<file path="config.mk">
export PLATFORM = asap7
export DESIGN_NAME = acp_burst_writer_flat
export DESIGN_NICKNAME = d
export VERILOG_FILES = /design/src/rtl/acp_pkg.sv /design/src/rtl/acp_burst_writer_if.sv /design/src/rtl/acp_burst_len_calc.sv /design/src/rtl/acp_burst_writer.sv /design/src/flat_wrapper.sv
export SDC_FILE = /design/constraint.sdc
export NUM_CORES = 1
export LEC_CHECK = 0
export ABC_AREA = 0
export BUFFER_PORTS_ARGS = -buffer_cell BUFx2_ASAP7_75t_R
export CAP_MARGIN = 10
export CORE_UTILIZATION = 46
export CORNER = BC
export DETAILED_ROUTE_END_ITERATION = 6
export PLACE_DENSITY = 0.79
export SLEW_MARGIN = 20
export SYNTH_ARGS = -nofsm -noshare
export SYNTH_HDL_FRONTEND = slang
export SYNTH_SLANG_ARGS = --single-unit
</file>
<file path="constraint.sdc">
# times in ps, capacitances in fF
create_clock -name clk -period 410 [get_ports clk]
set_input_delay 123 -clock clk [delete_from_list [all_inputs] [get_ports clk]]
set_output_delay 123 -clock clk [all_outputs]
set_load 2 [all_outputs]
</file>
<file path="src/rtl/acp_pkg.sv">
// Shared constants, AXI encodings and FSM state type for the ACP burst writer.
package acp_pkg;

    localparam int unsigned ADDR_W     = 32;
    localparam int unsigned DATA_W     = 64;
    localparam int unsigned STRB_W     = 8;
    localparam int unsigned BEATS_W    = 16;
    localparam int unsigned BLEN_W     = 5;
    localparam int unsigned PAGE_BYTES = 4096;

    localparam logic [1:0] AXI_BURST_INCR = 2'b01;
    localparam logic [2:0] AXI_SIZE_8B    = 3'b011;
    localparam logic [2:0] AXI_PROT_DATA  = 3'b000;
    localparam logic [1:0] AXI_RESP_OKAY  = 2'b00;

    // Coherent writes allocate through the SCU; non-coherent ones are plain bufferable.
    localparam logic [3:0] AWCACHE_COHERENT = 4'b1111;
    localparam logic [4:0] AWUSER_COHERENT  = 5'b00001;
    localparam logic [3:0] AWCACHE_NONCOH   = 4'b0011;
    localparam logic [4:0] AWUSER_NONCOH    = 5'b00000;

    typedef enum logic [1:0] {
        ST_IDLE = 2'd0,
        ST_ADDR = 2'd1,
        ST_DATA = 2'd2,
        ST_RESP = 2'd3
    } state_e;

endpackage

</file>
<file path="src/rtl/acp_burst_writer_if.sv">
// Command, stream, status and ACP AXI write channels of the burst writer.
interface acp_burst_writer_if import acp_pkg::*; ();

    logic [ADDR_W-1:0]  cmd_addr;
    logic [BEATS_W-1:0] cmd_beats;
    logic               cmd_valid;
    logic               cmd_ready;

    logic [DATA_W-1:0]  s_data;
    logic               s_valid;
    logic               s_ready;

    logic               done;
    logic               busy;
    logic               err;

    logic [ADDR_W-1:0]  M_AXI_AWADDR;
    logic [7:0]         M_AXI_AWLEN;
    logic [2:0]         M_AXI_AWSIZE;
    logic [1:0]         M_AXI_AWBURST;
    logic [3:0]         M_AXI_AWCACHE;
    logic [4:0]         M_AXI_AWUSER;
    logic [2:0]         M_AXI_AWPROT;
    logic               M_AXI_AWVALID;
    logic               M_AXI_AWREADY;

    logic [DATA_W-1:0]  M_AXI_WDATA;
    logic [STRB_W-1:0]  M_AXI_WSTRB;
    logic               M_AXI_WLAST;
    logic               M_AXI_WVALID;
    logic               M_AXI_WREADY;

    logic [1:0]         M_AXI_BRESP;
    logic               M_AXI_BVALID;
    logic               M_AXI_BREADY;

    modport master (
        input  cmd_addr, cmd_beats, cmd_valid, s_data, s_valid,
        input  M_AXI_AWREADY, M_AXI_WREADY, M_AXI_BRESP, M_AXI_BVALID,
        output cmd_ready, s_ready, done, busy, err,
        output M_AXI_AWADDR, M_AXI_AWLEN, M_AXI_AWSIZE, M_AXI_AWBURST,
        output M_AXI_AWCACHE, M_AXI_AWUSER, M_AXI_AWPROT, M_AXI_AWVALID,
        output M_AXI_WDATA, M_AXI_WSTRB, M_AXI_WLAST, M_AXI_WVALID,
        output M_AXI_BREADY
    );

    modport slave (
        output cmd_addr, cmd_beats, cmd_valid, s_data, s_valid,
        output M_AXI_AWREADY, M_AXI_WREADY, M_AXI_BRESP, M_AXI_BVALID,
        input  cmd_ready, s_ready, done, busy, err,
        input  M_AXI_AWADDR, M_AXI_AWLEN, M_AXI_AWSIZE, M_AXI_AWBURST,
        input  M_AXI_AWCACHE, M_AXI_AWUSER, M_AXI_AWPROT, M_AXI_AWVALID,
        input  M_AXI_WDATA, M_AXI_WSTRB, M_AXI_WLAST, M_AXI_WVALID,
        input  M_AXI_BREADY
    );

endinterface

</file>
<file path="src/rtl/acp_burst_len_calc.sv">
// Beats for the next burst: min(BURST_LEN, remaining, beats left in the 4 KB page).
module acp_burst_len_calc import acp_pkg::*; #(
    parameter int unsigned BURST_LEN = 16
) (
    input  logic [11:0]         addr_i,
    input  logic [BEATS_W-1:0]  remaining_i,
    output logic [BLEN_W-1:0]   burst_o
);

    logic [12:0]        page_left_c;
    logic [BEATS_W-1:0] page_beats_c;
    logic [BEATS_W-1:0] lim_c;

    assign page_left_c  = 13'(PAGE_BYTES) - {1'b0, addr_i};
    assign page_beats_c = BEATS_W'(page_left_c >> 3);

    always_comb begin
        lim_c = BEATS_W'(BURST_LEN);
        if (remaining_i < lim_c) begin
            lim_c = remaining_i;
        end
        if (page_beats_c < lim_c) begin
            lim_c = page_beats_c;
        end
    end

    assign burst_o = BLEN_W'(lim_c);

endmodule

</file>
<file path="src/rtl/acp_burst_writer.sv">
// Splits a (start address, beat count) command into 4 KB-safe AXI INCR write bursts on the ACP.
// Define ACP_BURST_WRITER_COHERENT_EN for coherent SCU-allocating writes; default is non-coherent.
module acp_burst_writer import acp_pkg::*; #(
    parameter int unsigned BURST_LEN = 16
) (
    input  logic               clk,
    input  logic               rst,
    acp_burst_writer_if.master bus
);

    state_e              state_q, state_d;
    logic [ADDR_W-1:0]   addr_q, addr_d;
    logic [BEATS_W-1:0]  rem_q, rem_d;
    logic [BLEN_W-1:0]   burst_q, burst_d;
    logic [BLEN_W-1:0]   beat_q, beat_d;
    logic [7:0]          awlen_q, awlen_d;
    logic                awvalid_q, awvalid_d;
    logic                wlast_q, wlast_d;
    logic                bready_q, bready_d;
    logic                done_q, done_d;
    logic                busy_q, busy_d;
    logic                err_q, err_d;
    logic                cmd_ready_q, cmd_ready_d;

    logic [ADDR_W-1:0]   load_addr_c;
    logic [BEATS_W-1:0]  load_rem_c;
    logic [BLEN_W-1:0]   next_burst_c;
    logic                cmd_fire_c, aw_fire_c, w_fire_c, b_fire_c;

    // Address/remaining the next burst starts from: fresh command in IDLE, else after the current burst.
    assign load_addr_c = (state_q == ST_IDLE) ? (bus.cmd_addr & ~ADDR_W'(7))
                                              : addr_q + (ADDR_W'(burst_q) << 3);
    assign load_rem_c  = (state_q == ST_IDLE) ? bus.cmd_beats
                                              : rem_q - BEATS_W'(burst_q);

    acp_burst_len_calc #(.BURST_LEN(BURST_LEN)) u_len_calc (
        .addr_i      (load_addr_c[11:0]),
        .remaining_i (load_rem_c),
        .burst_o     (next_burst_c)
    );

    assign cmd_fire_c = (state_q == ST_IDLE) && cmd_ready_q && bus.cmd_valid;
    assign aw_fire_c  = (state_q == ST_ADDR) && bus.M_AXI_AWREADY;
    assign w_fire_c   = (state_q == ST_DATA) && bus.s_valid && bus.M_AXI_WREADY;
    assign b_fire_c   = (state_q == ST_RESP) && bus.M_AXI_BVALID;

    always_comb begin
        state_d   = state_q;
        addr_d    = addr_q;
        rem_d     = rem_q;
        burst_d   = burst_q;
        beat_d    = beat_q;
        awlen_d   = awlen_q;
        awvalid_d = awvalid_q;
        wlast_d   = wlast_q;
        bready_d  = bready_q;
        done_d    = 1'b0;
        busy_d    = busy_q;
        err_d     = err_q;

        case (state_q)
            ST_IDLE: begin
                if (cmd_fire_c) begin
                    addr_d = load_addr_c;
                    rem_d  = load_rem_c;
                    err_d  = 1'b0;
                    if (load_rem_c == '0) begin
                        done_d = 1'b1;
                    end else begin
                        state_d   = ST_ADDR;
                        busy_d    = 1'b1;
                        awvalid_d = 1'b1;
                        burst_d   = next_burst_c;
                        awlen_d   = 8'(next_burst_c - BLEN_W'(1));
                    end
                end
            end
            ST_ADDR: begin
                if (aw_fire_c) begin
                    state_d   = ST_DATA;
                    awvalid_d = 1'b0;
                    beat_d    = '0;
                    wlast_d   = (burst_q == BLEN_W'(1));
                end
            end
            ST_DATA: begin
                if (w_fire_c) begin
                    beat_d  = beat_q + BLEN_W'(1);
                    wlast_d = ((beat_q + BLEN_W'(2)) == burst_q);
                    if (wlast_q) begin
                        state_d  = ST_RESP;
                        wlast_d  = 1'b0;
                        bready_d = 1'b1;
                    end
                end
            end
            ST_RESP: begin
                if (b_fire_c) begin
                    bready_d = 1'b0;
                    err_d    = err_q | (bus.M_AXI_BRESP != AXI_RESP_OKAY);
                    addr_d   = load_addr_c;
                    rem_d    = load_rem_c;
                    if (load_rem_c != '0) begin
                        state_d   = ST_ADDR;
                        awvalid_d = 1'b1;
                        burst_d   = next_burst_c;
                        awlen_d   = 8'(next_burst_c - BLEN_W'(1));
                    end else begin
                        state_d = ST_IDLE;
                        done_d  = 1'b1;
                        busy_d  = 1'b0;
                    end
                end
            end
            default: state_d = ST_IDLE;
        endcase

        cmd_ready_d = (state_d == ST_IDLE);
    end

    always_ff @(posedge clk) begin
        if (rst) begin
            state_q     <= ST_IDLE;
            addr_q      <= '0;
            rem_q       <= '0;
            burst_q     <= '0;
            beat_q      <= '0;
            awlen_q     <= '0;
            awvalid_q   <= 1'b0;
            wlast_q     <= 1'b0;
            bready_q    <= 1'b0;
            done_q      <= 1'b0;
            busy_q      <= 1'b0;
            err_q       <= 1'b0;
            cmd_ready_q <= 1'b0;
        end else begin
            state_q     <= state_d;
            addr_q      <= addr_d;
            rem_q       <= rem_d;
            burst_q     <= burst_d;
            beat_q      <= beat_d;
            awlen_q     <= awlen_d;
            awvalid_q   <= awvalid_d;
            wlast_q     <= wlast_d;
            bready_q    <= bready_d;
            done_q      <= done_d;
            busy_q      <= busy_d;
            err_q       <= err_d;
            cmd_ready_q <= cmd_ready_d;
        end
    end

    assign bus.cmd_ready     = cmd_ready_q;
    assign bus.done          = done_q;
    assign bus.busy          = busy_q;
    assign bus.err           = err_q;

    assign bus.M_AXI_AWADDR  = addr_q;
    assign bus.M_AXI_AWLEN   = awlen_q;
    assign bus.M_AXI_AWSIZE  = AXI_SIZE_8B;
    assign bus.M_AXI_AWBURST = AXI_BURST_INCR;
    assign bus.M_AXI_AWPROT  = AXI_PROT_DATA;
    assign bus.M_AXI_AWVALID = awvalid_q;
`ifdef ACP_BURST_WRITER_COHERENT_EN
    assign bus.M_AXI_AWCACHE = AWCACHE_COHERENT;
    assign bus.M_AXI_AWUSER  = AWUSER_COHERENT;
`else
    assign bus.M_AXI_AWCACHE = AWCACHE_NONCOH;
    assign bus.M_AXI_AWUSER  = AWUSER_NONCOH;
`endif

    // W channel is a combinational pass-through while in DATA so back-to-back beats have no bubbles.
    assign bus.M_AXI_WDATA   = bus.s_data;
    assign bus.M_AXI_WSTRB   = '1;
    assign bus.M_AXI_WLAST   = wlast_q;
    assign bus.M_AXI_WVALID  = (state_q == ST_DATA) && bus.s_valid;
    assign bus.s_ready       = (state_q == ST_DATA) && bus.M_AXI_WREADY;
    assign bus.M_AXI_BREADY  = bready_q;

endmodule

</file>
<file path="src/flat_wrapper.sv">
// flat-port wrapper written by rule: the top's interface ports become plain ports
module acp_burst_writer_flat import acp_pkg::*;
#(
    parameter int unsigned BURST_LEN = 16
)
  (clk, rst, bus_cmd_addr, bus_cmd_beats, bus_cmd_valid, bus_s_data, bus_s_valid, bus_M_AXI_AWREADY, bus_M_AXI_WREADY, bus_M_AXI_BRESP, bus_M_AXI_BVALID, bus_cmd_ready, bus_s_ready, bus_done, bus_busy, bus_err, bus_M_AXI_AWADDR, bus_M_AXI_AWLEN, bus_M_AXI_AWSIZE, bus_M_AXI_AWBURST, bus_M_AXI_AWCACHE, bus_M_AXI_AWUSER, bus_M_AXI_AWPROT, bus_M_AXI_AWVALID, bus_M_AXI_WDATA, bus_M_AXI_WSTRB, bus_M_AXI_WLAST, bus_M_AXI_WVALID, bus_M_AXI_BREADY);
  acp_burst_writer_if bus_i ();
  input  logic clk;
  input  logic rst;
  input wire logic [$bits(bus_i.cmd_addr)-1:0] bus_cmd_addr;
  input wire logic [$bits(bus_i.cmd_beats)-1:0] bus_cmd_beats;
  input wire logic [$bits(bus_i.cmd_valid)-1:0] bus_cmd_valid;
  input wire logic [$bits(bus_i.s_data)-1:0] bus_s_data;
  input wire logic [$bits(bus_i.s_valid)-1:0] bus_s_valid;
  input wire logic [$bits(bus_i.M_AXI_AWREADY)-1:0] bus_M_AXI_AWREADY;
  input wire logic [$bits(bus_i.M_AXI_WREADY)-1:0] bus_M_AXI_WREADY;
  input wire logic [$bits(bus_i.M_AXI_BRESP)-1:0] bus_M_AXI_BRESP;
  input wire logic [$bits(bus_i.M_AXI_BVALID)-1:0] bus_M_AXI_BVALID;
  output wire logic [$bits(bus_i.cmd_ready)-1:0] bus_cmd_ready;
  output wire logic [$bits(bus_i.s_ready)-1:0] bus_s_ready;
  output wire logic [$bits(bus_i.done)-1:0] bus_done;
  output wire logic [$bits(bus_i.busy)-1:0] bus_busy;
  output wire logic [$bits(bus_i.err)-1:0] bus_err;
  output wire logic [$bits(bus_i.M_AXI_AWADDR)-1:0] bus_M_AXI_AWADDR;
  output wire logic [$bits(bus_i.M_AXI_AWLEN)-1:0] bus_M_AXI_AWLEN;
  output wire logic [$bits(bus_i.M_AXI_AWSIZE)-1:0] bus_M_AXI_AWSIZE;
  output wire logic [$bits(bus_i.M_AXI_AWBURST)-1:0] bus_M_AXI_AWBURST;
  output wire logic [$bits(bus_i.M_AXI_AWCACHE)-1:0] bus_M_AXI_AWCACHE;
  output wire logic [$bits(bus_i.M_AXI_AWUSER)-1:0] bus_M_AXI_AWUSER;
  output wire logic [$bits(bus_i.M_AXI_AWPROT)-1:0] bus_M_AXI_AWPROT;
  output wire logic [$bits(bus_i.M_AXI_AWVALID)-1:0] bus_M_AXI_AWVALID;
  output wire logic [$bits(bus_i.M_AXI_WDATA)-1:0] bus_M_AXI_WDATA;
  output wire logic [$bits(bus_i.M_AXI_WSTRB)-1:0] bus_M_AXI_WSTRB;
  output wire logic [$bits(bus_i.M_AXI_WLAST)-1:0] bus_M_AXI_WLAST;
  output wire logic [$bits(bus_i.M_AXI_WVALID)-1:0] bus_M_AXI_WVALID;
  output wire logic [$bits(bus_i.M_AXI_BREADY)-1:0] bus_M_AXI_BREADY;
  assign bus_i.cmd_addr = bus_cmd_addr;
  assign bus_i.cmd_beats = bus_cmd_beats;
  assign bus_i.cmd_valid = bus_cmd_valid;
  assign bus_i.s_data = bus_s_data;
  assign bus_i.s_valid = bus_s_valid;
  assign bus_i.M_AXI_AWREADY = bus_M_AXI_AWREADY;
  assign bus_i.M_AXI_WREADY = bus_M_AXI_WREADY;
  assign bus_i.M_AXI_BRESP = bus_M_AXI_BRESP;
  assign bus_i.M_AXI_BVALID = bus_M_AXI_BVALID;
  assign bus_cmd_ready = bus_i.cmd_ready;
  assign bus_s_ready = bus_i.s_ready;
  assign bus_done = bus_i.done;
  assign bus_busy = bus_i.busy;
  assign bus_err = bus_i.err;
  assign bus_M_AXI_AWADDR = bus_i.M_AXI_AWADDR;
  assign bus_M_AXI_AWLEN = bus_i.M_AXI_AWLEN;
  assign bus_M_AXI_AWSIZE = bus_i.M_AXI_AWSIZE;
  assign bus_M_AXI_AWBURST = bus_i.M_AXI_AWBURST;
  assign bus_M_AXI_AWCACHE = bus_i.M_AXI_AWCACHE;
  assign bus_M_AXI_AWUSER = bus_i.M_AXI_AWUSER;
  assign bus_M_AXI_AWPROT = bus_i.M_AXI_AWPROT;
  assign bus_M_AXI_AWVALID = bus_i.M_AXI_AWVALID;
  assign bus_M_AXI_WDATA = bus_i.M_AXI_WDATA;
  assign bus_M_AXI_WSTRB = bus_i.M_AXI_WSTRB;
  assign bus_M_AXI_WLAST = bus_i.M_AXI_WLAST;
  assign bus_M_AXI_WVALID = bus_i.M_AXI_WVALID;
  assign bus_M_AXI_BREADY = bus_i.M_AXI_BREADY;
  acp_burst_writer #(.BURST_LEN(BURST_LEN)) u_core (.clk(clk), .rst(rst), .bus(bus_i));
endmodule
</file>
Word-level counts from Yosys, hierarchy flattened
Index checks and enable logic that the tools add are counted.
{"block": "totals", "ff_bits": 75, "input_bits": 121, "out_inout_bits": 138, "elab_cells": 113}
{"block": "classes", "addsub": 6, "order_cmp": 2, "eq_ne": 13, "muxes": 56, "bitwise": 1, "reduce_logical": 22}
{"operator": "$mux W32", "n": 3}
{"operator": "$mux W16", "n": 4}
{"operator": "$pmux W32 S2", "n": 1}
{"operator": "$mux W5", "n": 7}
{"operator": "$add A32 B8 Y32", "n": 1}
{"operator": "$mux W8", "n": 4}
{"operator": "$pmux W16 S2", "n": 1}
{"operator": "$mux W1", "n": 20}
{"operator": "$pmux W5 S2", "n": 2}
{"operator": "$logic_not A16 Y1", "n": 1}
{"operator": "$lt A10 B16 Y1", "n": 1}
{"operator": "$lt A16 B5 Y1 const B", "n": 1}
{"operator": "$pmux W8 S2", "n": 1}
{"operator": "$reduce_bool A16 Y1", "n": 1}
{"operator": "$sub A16 B5 Y16", "n": 1}
{"operator": "$sub A13 B12 Y13 const A", "n": 1}
{"operator": "$mux W2", "n": 6}
{"operator": "$ne A2 B1 Y1 const B", "n": 5}
{"operator": "$pmux W1 S2", "n": 5}
{"operator": "$reduce_and A5 Y1", "n": 2}
{"operator": "$pmux W2 S4", "n": 1}
{"operator": "$reduce_bool A2 Y1", "n": 4}
{"operator": "$logic_and A1 B1 Y1", "n": 7}
{"operator": "$ne A2 B2 Y1 const B", "n": 3}
{"operator": "other kinds (14)", "n": 17}

Depth between registers and ports, before layout
Gate-level depths: netlist of the first run.
{"block": "depth", "depth_word": 10, "depth_mapped": 17, "depth_no_buf": 17}

Hierarchy
Synthesis of the first run repeated with hierarchy kept, for this count alone.
{"block": "unflattened", "hier_cells": 771, "area_unflattened_um2": 86.911}
{"mod": "acp_burst_writer", "n_inst": 1, "cells_per_inst": 711, "area_per_inst_um2": 80.380, "seq_area_each_um2": 21.287}
{"mod": "acp_burst_len_calc", "n_inst": 1, "cells_per_inst": 60, "area_per_inst_um2": 6.532, "seq_area_each_um2": 0.000}

Least setup slack after synthesis of the first run
No wires, ideal clock.
{"block": "synth_timing", "path_type": "reg-to-reg", "from": "register u_core.burst_q[1]", "to": "register u_core.addr_q[31], in the netlist u_core.bus.M_AXI_AWADDR[31]", "setup_ps": 10.1, "arrival_ps": 462.2, "setup_slack_ps": -62.3, "path_stages_with_launch": 17, "n_path_buf": 0, "period_less_slack_ps": 472.3, "cell_sequence": "DFFHQNx1 > INVx1 > FAx1 > MAJx2 > MAJx2 > INVx1 > FAx1 > OR5x1 > OR4x1 > OR3x1 > OR3x1 > OR3x1 > OR3x1 > OR2x2 > OR4x1 > OA21x2 > OA211x2"}
{"block": "synth_via", "elab_chain_len": 4, "word_cells_on_any_way": 5, "classes_between": "add/sub: 1; mux: 4"}
{"item": "start, declared", "line": "acp_burst_writer.sv:14", "rtl": "logic [BLEN_W-1:0] burst_q, burst_d;"}
{"item": "start signal, assigned", "line": "acp_burst_writer.sv:140", "rtl": "burst_q <= burst_d;"}
{"item": "$add A32 B8 Y32 (*)", "line": "acp_burst_writer.sv:32", "rtl": ": addr_q + (ADDR_W'(burst_q) << 3);"}
{"item": "$mux W32 (*)", "line": "acp_burst_writer.sv:31", "rtl": "assign load_addr_c = (state_q == ST_IDLE) ? (bus.cmd_addr & ~ADDR_W'(7))"}
{"item": "$mux W32 (on tied branches)", "line": "acp_burst_writer.sv:98, acp_burst_writer.sv:63"}
{"item": "$pmux W32 S2 (*)", "line": "acp_burst_writer.sv:61", "rtl": "case (state_q)"}
{"item": "end signal, assigned", "line": "acp_burst_writer.sv:138", "rtl": "addr_q <= addr_d;"}
{"item": "end, declared", "line": "acp_burst_writer.sv:12", "rtl": "logic [ADDR_W-1:0] addr_q, addr_d;"}
Mark *: on every way between the ends. The rest lies on a longest branch, timed or not. The select of a mux whose other input is x is not followed.
A chain may end at the register's enable or synchronous reset.

Final worst setup path of the first run
{"block": "layout_timing", "from": "register u_core.burst_q[0]", "to": "register u_core.awlen_q[6], in the netlist u_core.bus.M_AXI_AWLEN[6]"}
{"block": "layout_via", "elab_chain_len": 10, "word_cells_on_any_way": 20, "classes_between": "add/sub: 4; order compare: 2; eq/ne: 2; mux: 9; reduce/logical: 3"}
{"item": "branches (longest 10 deep; another with $add A32 B8 Y32)"}
{"item": "end signal, assigned", "line": "acp_burst_writer.sv:142", "rtl": "awlen_q <= awlen_d;"}
{"item": "end, declared", "line": "acp_burst_writer.sv:16", "rtl": "logic [7:0] awlen_q, awlen_d;"}
Several ways; the timed one is not identified. The select of a mux whose other input is x is not followed.

==> impl_results.md, run 1 <==
* Die H at 15.49 um
* Critical path startpoint category: flip-flop
* Share of layout cells above drive strength 1 at 0.4102
* Delay of the slowest critical-path stage at 45 ps
* Hold Path Cell Cnt at 1
* # setup viols final at 0
* LEAKAGE at 58.52 nW
* Sw Pwr at 0.0002972 W
* Status: complete, no violations
* Critical path's most frequent cell: AND2x2
* TritonCTS clock tree: done
* Placement Setup Slack at -17.71 ps
* HPWL after DPL at 1363 um
* Synth cell types at 50
* R2R cell count at 15
* RR Endpoint: u_core.bus.M_AXI_AWLEN[6]
* Synth Cell Area at 83.69 um2
* Buffers & Inverters on Critical Path at 2
* Hold Fails Final Rpt at 0
* Initial core utilization at 0.4705
* Final min period at 398.9 ps
* Critical path class: flip-flop to flip-flop
* Combinational Power Share at 0.391
* Final Slew Violations at 0
* Synthesized instance count at 742
* CP max stage cell: DFFHQNx2
* ANT nets after route at 0
* Layout Cells excl Fill at 883
* Avg Cell Area, Syn at 0.1128 um2
* DRC Markers at 0
* Layout Nets at 905
* Largest net degree at the start of global routing at 35
* Switching share of power at 0.3316
* Clk pwr share at 0.253
* Via count at 6561
* Clock Tree Root: BUFx4
* Worst Path Required at 453 ps
* Cts bufs inserted at 9
* Final GP Congestion at 0.5913
* Flop pwr share at 0.356
* # hold bufs at CTS at 0
* DR WL M3 at 841 um
* Placed cells at 859
* Critical Path AT at 442 ps
* CTS sink count at 72
* Setup crit start: u_core.burst_q[0]
* Die ar. at 239.9 um2
* Via density at 7.430
* Cell breakdown of the critical path: BUFx3, INVx1, AND2x2, FAx1, AND2x2, AO221x1, AO221x2, OA211x2, AO211x2, OR5x1, OR4x1, OAI21x1, OA22x2, AND5x1, OA21x2
* Post-Route WL at 1811 um
* Worst Skew at 3.387 ps
* WL/cell at 2.051 um
* Setup crit end kind: flip-flop
* Clk buf depth at 2
* Htree depth at 3
* M2 wire length at 676 um
* Power Internal at 0.0005990 W
* Pwr dens at 9907 nW/um2
* Number of global-route vias before repair at 5907
* Crit path max-delay family: compound AO/OA/AOI/OAI gates
* Diodes inserted at 0
* Worst R2R Start: u_core.burst_q[0]
* Yosys warns at 1
* Async SR Flop Fraction at 0
* Die X-Extent at 15.49 um
* Pre-Repair DR Iteration Count at 4
* Grt total ovfl at 0
* Pwr Total at 0.0008962 W
* Cell Rows at 49
* PortBufs at 102
* Clk slew on worst S/H paths at 18 ps
* Top_reg_cell synth: DFFHQNx1
* IO Pins at 259
* Crit-path max FO at 6
* Area grow syn2layout at 8.101%
* Max Cap Viol at 0
* Max Freq at 2.507 GHz
* Core Box Area at 177.9 um2
* Worst hold-check path type: flip-flop to flip-flop
* Yosys reg bits at 72
* Slew @ Worst Pin at 73.78 ps
* Initial DRC Count at 123
* Final WS setup at 11.07 ps
* Overall routing resource usage at 0.08903
* Clk Latency, worst-skew pair at 48 ps
* Fin crit share at 0.9730
* M4 wire length at 200 um
* Max-slew headroom at 0.7694
* Setup crit end: u_core.bus.M_AXI_AWLEN[6]
* Peak VDD IR at 2.510 mV
* First-pass GRT wire length at 2806 um
* Register area share after synthesis at 0.2509
* Number of stages on the worst setup path at 15
* R2R Setup Slk at 11 ps
==> placed cells by master (no fill, tap or decap), types with 5 or more instances in the layout <==
master / synthesis / layout
TIELOx1: 1 / 12
OR3x1: 20 / 20
AND3x1: 34 / 34
MAJx2: 5 / 5
INVx1: 84 / 81
BUFx2: 129 / 104
TIEHIx1: 1 / 13
XNOR2x2: 20 / 20
OA21x2: 25 / 25
AO21x1: 61 / 61
BUFx3: 2 / 33
AO221x1: 8 / 8
DFFHQNx1: 72 / 71
NOR2x1: 31 / 32
AO22x1: 15 / 15
OR2x2: 10 / 10
AO32x1: 11 / 11
AOI21x1: 10 / 10
OA211x2: 32 / 32
AND4x1: 10 / 10
OR5x1: 5 / 5
BUFx4: 0 / 9
AND5x1: 6 / 6
AND2x2: 44 / 44
NAND2x1: 39 / 38
OAI21x1: 9 / 9
XOR2x2: 7 / 7
OR4x1: 10 / 10
==> synthesized netlist by cell type, drive strengths merged (3+ instances only) <==
| cell type | count | area, um2 |
|---|---|---|
| AND2 | 44 | 3.849 |
| AND3 | 35 | 3.076 |
| AND4 | 11 | 1.137 |
| AND5 | 7 | 0.9914 |
| AO21 | 61 | 5.336 |
| AO211 | 3 | 0.6998 |
| AO22 | 15 | 1.968 |
| AO221 | 9 | 1.327 |
| AO31 | 3 | 0.6998 |
| AO32 | 11 | 1.283 |
| AOI21 | 10 | 1.166 |
| BUF | 133 | 9.871 |
| DFFHQN | 72 | 21.00 |
| FA | 4 | 0.8165 |
| INV | 86 | 3.805 |
| MAJ | 5 | 0.6561 |
| NAND2 | 39 | 3.412 |
| NOR2 | 32 | 2.858 |
| OA21 | 25 | 2.552 |
| OA211 | 32 | 3.732 |
| OA22 | 4 | 0.5832 |
| OA31 | 3 | 0.6561 |
| OAI21 | 9 | 1.050 |
| OR2 | 10 | 0.8748 |
| OR3 | 20 | 1.750 |
| OR4 | 10 | 1.021 |
| OR5 | 5 | 0.5832 |
| XNOR2 | 21 | 3.383 |
| XOR2 | 8 | 1.298 |
==> stage by stage <==
step | util | setup TNS [ps] | hold slack [ps] | area (um2)
2_1_floorplan | - | -136.8 | 39.04 | 84.75
3_3_place_gp | 0.4927 | -32.26 | 40.12 | 87.66
3_5_place_dp | 0.4927 | -44.08 | 40.63 | 87.66
4_1_cts | 0.5056 | 0 | 41.19 | 89.94
5_1_grt | 0.5086 | -1.814 | 41.41 | 90.47
6_report | 0.5086 | 0 | 40.96 | 90.47
==> power by group through the flow <==
stage	clock, W	combinational (W)	sequential (W)
floorplan	0	0.000321	0.000324
global placement	0	0.000345	0.000328
detailed placement	0	0.000347	0.000328
CTS	0.000228	0.000348	0.000319
global route	0.000236	0.000365	0.000320
finish	0.000227	0.000351	0.000319
==> how the worst min path moves through the flow <==
stage | start | to
detailed placement | u_core.bus.M_AXI_AWADDR[7] | u_core.bus.M_AXI_AWADDR[7]
global placement | u_core.bus.M_AXI_AWADDR[7] | u_core.bus.M_AXI_AWADDR[7]
CTS | u_core.bus.M_AXI_AWADDR[7] | u_core.bus.M_AXI_AWADDR[7]
floorplan | u_core.bus.M_AXI_AWADDR[7] | u_core.bus.M_AXI_AWADDR[7]
finish | u_core.bus.M_AXI_AWADDR[7] | u_core.bus.M_AXI_AWADDR[7]
global route | u_core.bus.M_AXI_AWADDR[7] | u_core.bus.M_AXI_AWADDR[7]
==> registers in the layout, indices dropped and copies added, names as in the netlist <==
register,count
u_core.beat_q,5
u_core.burst_q,5
u_core.bus.M_AXI_AWADDR,32
u_core.bus.M_AXI_AWLEN,5
u_core.bus.M_AXI_AWVALID,1
u_core.bus.M_AXI_BREADY,1
u_core.bus.M_AXI_WLAST,1
u_core.bus.busy,1
u_core.bus.cmd_ready,1
u_core.bus.done,1
u_core.bus.err,1
u_core.rem_q,16
u_core.state_q,2
==> area by class of cell <==
cell class                 instances  area [um2]
tie                               25       1.094
clock buffer                      16       2.114
fill                             949       87.42
timing repair buffer             136       10.47
inverter                          86       3.849
tap                               98       2.858
multi-input combinational        450       49.08
sequential                        72       21.01
==> logic make-up (layout without fill, tap and decap cells) <==
| kind of cell | after synthesis | after routing | synth area share |
|---|---|---|---|
| xor gates and xnor gates | 29 | 29 | 0.05592 |
| AOI/OAI and AO/OA | 195 | 195 | 0.2718 |
| DFF | 72 | 72 | 0.2509 |
| other | 2 | 25 | 0.001045 |
| and+or+nand+nor | 216 | 217 | 0.2394 |
| buffers and inverters | 219 | 238 | 0.1634 |
| adders and majority gates | 9 | 9 | 0.01760 |
==> what timing repair did <==
item / in CTS / in global routing
setup endpoints to repair: 3 / 6
gates cloned: 0 / 1
setup buffers: 2 / 5
pin swaps: 2 / 4
endpoints found under the hold margin: 0 / 0
gates resized for setup: 0 / 0
==> metal layers <==
metal	vias to the layer above	GRT usage	share of wire
M7	-	0	0
M6	0	0.003678	0.0017
M5	30	0.03340	0.049
M4	165	0.02679	0.11
M3	458	0.1726	0.46
M2	3407	0.2000	0.37
M1	2501	-	-
Power figures use the tool's default switching activity.
==> run 2, diff against run 1 <==
BUFFER_PORTS_ARGS = -buffer_cell BUFx3_ASAP7_75t_R   (was -buffer_cell BUFx2_ASAP7_75t_R)
==> run 2 against run 1 <==
Net effect: count of clock-buffer cells in the layout is the same; die area is the same; register-to-register slack lost 3 ps; power grew 8.0%; cell area grew 1.9%; first-iteration DRC count grew 40%; critical endpoint unchanged; highest routed layer unchanged.
==> impl_results.md, run 2 (synthesis gave the netlist of run 1 again) <==
* Status: complete, no violations
* Die H at 15.49 um
* Number of global-route vias before repair at 5911
* Initial core utilization at 0.4705
* WHS at 41.14 ps
* DRC Markers at 0
* Critical Path AT at 442 ps
* Final Slew Violations at 0
* Clk Latency, worst-skew pair at 48 ps
* Most frequent cells in the layout: BUFx3 (129), INVx1 (81), DFFHQNx1 (71)
* Pwr dens at 10490 nW/um2
* Buffers & Inverters on Critical Path at 2
* Die X-Extent at 15.49 um
* Placed cells at 859
* Pre-Repair DR Iteration Count at 4
* Htree depth at 3
* PortBufs at 102
* # hold bufs at CTS at 0
* Final core area utilization at 0.5184
* Die ar. at 239.9 um2
* Slew @ Worst Pin at 81.02 ps
* Worst Path Required at 450 ps
* Cell breakdown of the critical path: BUFx3, INVx1, AND2x2, FAx1, AND2x2, AO221x1, AO221x2, OA211x2, AO211x2, OR5x1, OR4x1, OAI21x1, OA22x2, AND5x1, OA21x2
* Max Freq at 2.487 GHz
* TritonCTS clock tree: done
* Final min period at 402.1 ps
* Clock Tree Root: BUFx4
* Peak VDD IR at 3.695 mV
* Setup crit end kind: flip-flop
* Fillers at 993
* Max reg flops at 32
* RSZ-0062 raised after global routing: false
* Initial DRC Count at 172
* Delay of the slowest critical-path stage at 45 ps
* Clk buf depth at 2
* Fin crit share at 0.9808
* Core Box Area at 177.9 um2
* Critical path startpoint category: flip-flop
* LEAKAGE at 61.44 nW
* HPWL after DPL at 1380 um
* Worst hold-check path type: flip-flop to flip-flop
* Cell Rows at 49
* Diodes inserted at 0
* Area grow syn2layout at 10.19%
* WL/cell at 2.083 um
* Largest net degree at the start of global routing at 43
* Crit path max-delay family: compound AO/OA/AOI/OAI gates
* Worst Skew at 3.544 ps
* Leading cell type in the layout, fill and taps excluded: BUFx3
* CP max stage cell: DFFHQNx2
* Final GP Congestion at 0.5774
* Grt total ovfl at 0
* Critical path class: flip-flop to flip-flop
* CTS sink count at 72
* Hold Startpoint: u_core.bus.M_AXI_AWADDR[7]
* Hold Fails Final Rpt at 0
* Overall routing resource usage at 0.09182
* Max Cap Viol at 0
* Share of layout cells above drive strength 1 at 0.4069
* Worst R2R Start: u_core.burst_q[0]
* Layout Cells excl Fill at 877
* First-pass GRT wire length at 2877 um
* Setup crit start: u_core.burst_q[0]
* Crit-path max FO at 6
* Critical path's most frequent cell: AND2x2
* Via count at 6499
* # setup viols final at 0
* Layout Nets at 899
* Cts bufs inserted at 9
* IO Pins at 259
* Max-slew headroom at 0.7468
* Via density at 7.410
* Post-Route WL at 1827 um
* ANT nets after route at 0
* Clk slew on worst S/H paths at 18 ps
* Post_cts resized at 0
[run 2: cell types whose count changed in the layout (fill, tap and decap cells not counted)]
cell and delta:
BUFx2 -104, BUFx3 +96, BUFx24 +2, BUFx6f +1
NOR2x1 -1
[run 2: repair_timing]
item / CTS / global route
pin swaps: 1 / 5
endpoints found under the setup margin: 2 / 2
cloned: 0 / 0
setup buffers: 1 / 1
[run 2: final timing paths]
path,slack (ps),cells after the start,endpoint
worst min-delay path,41,1,u_core.bus.M_AXI_AWADDR[7]
worst max register to register,8,15,u_core.bus.M_AXI_AWLEN[6]
worst min register to register,41,1,u_core.bus.M_AXI_AWADDR[7]
worst max-delay path,8,15,u_core.bus.M_AXI_AWLEN[6]
[run 2: routing by layer]
metal,part of all wire,vias to the layer above,routed length [um],GRT usage
M7,0,-,0,0
M1,-,2489,-,-
M6,0.0011,0,2,0.003678
M5,0.048,28,87,0.03239
M2,0.37,3363,668,0.2035
M3,0.47,451,862,0.1807
M4,0.11,168,206,0.02922
[run 2: power breakdown]
group / total, W / internal (W) / switching [W]
combinational: 0.000359 / 0.000181 / 0.000177
clock: 0.000290 / 0.000188 / 0.000102
sequential: 0.000319 / 0.000295 / 0.0000236
[run 2: metrics by stage]
stage          TNS, ps  total power [W]  instance area (um2)  setup slack, ps
6_report             0        0.0009678                92.22            7.884
5_1_grt              0        0.0009928                92.22           0.5845
4_1_cts              0        0.0009669                92.13            9.219
3_5_place_dp    -12.06        0.0006845                89.20           -6.517
3_3_place_gp    -2.873        0.0006822                89.20           -1.777
2_1_floorplan   -136.8        0.0006454                84.75           -46.04
[run 2: area by class of cell]
class | instances | area (um2) | share of cell area
Timing Repair Buffer | 131 | 11.58 | 0.1255
Sequential cell | 72 | 21.01 | 0.2278
Tap cell | 98 | 2.858 | 0.03099
Tie cell | 25 | 1.094 | 0.01186
Inverter | 86 | 3.849 | 0.04174
Clock buffer | 16 | 2.843 | 0.03083
Multi-Input combinational cell | 449 | 48.99 | 0.5312
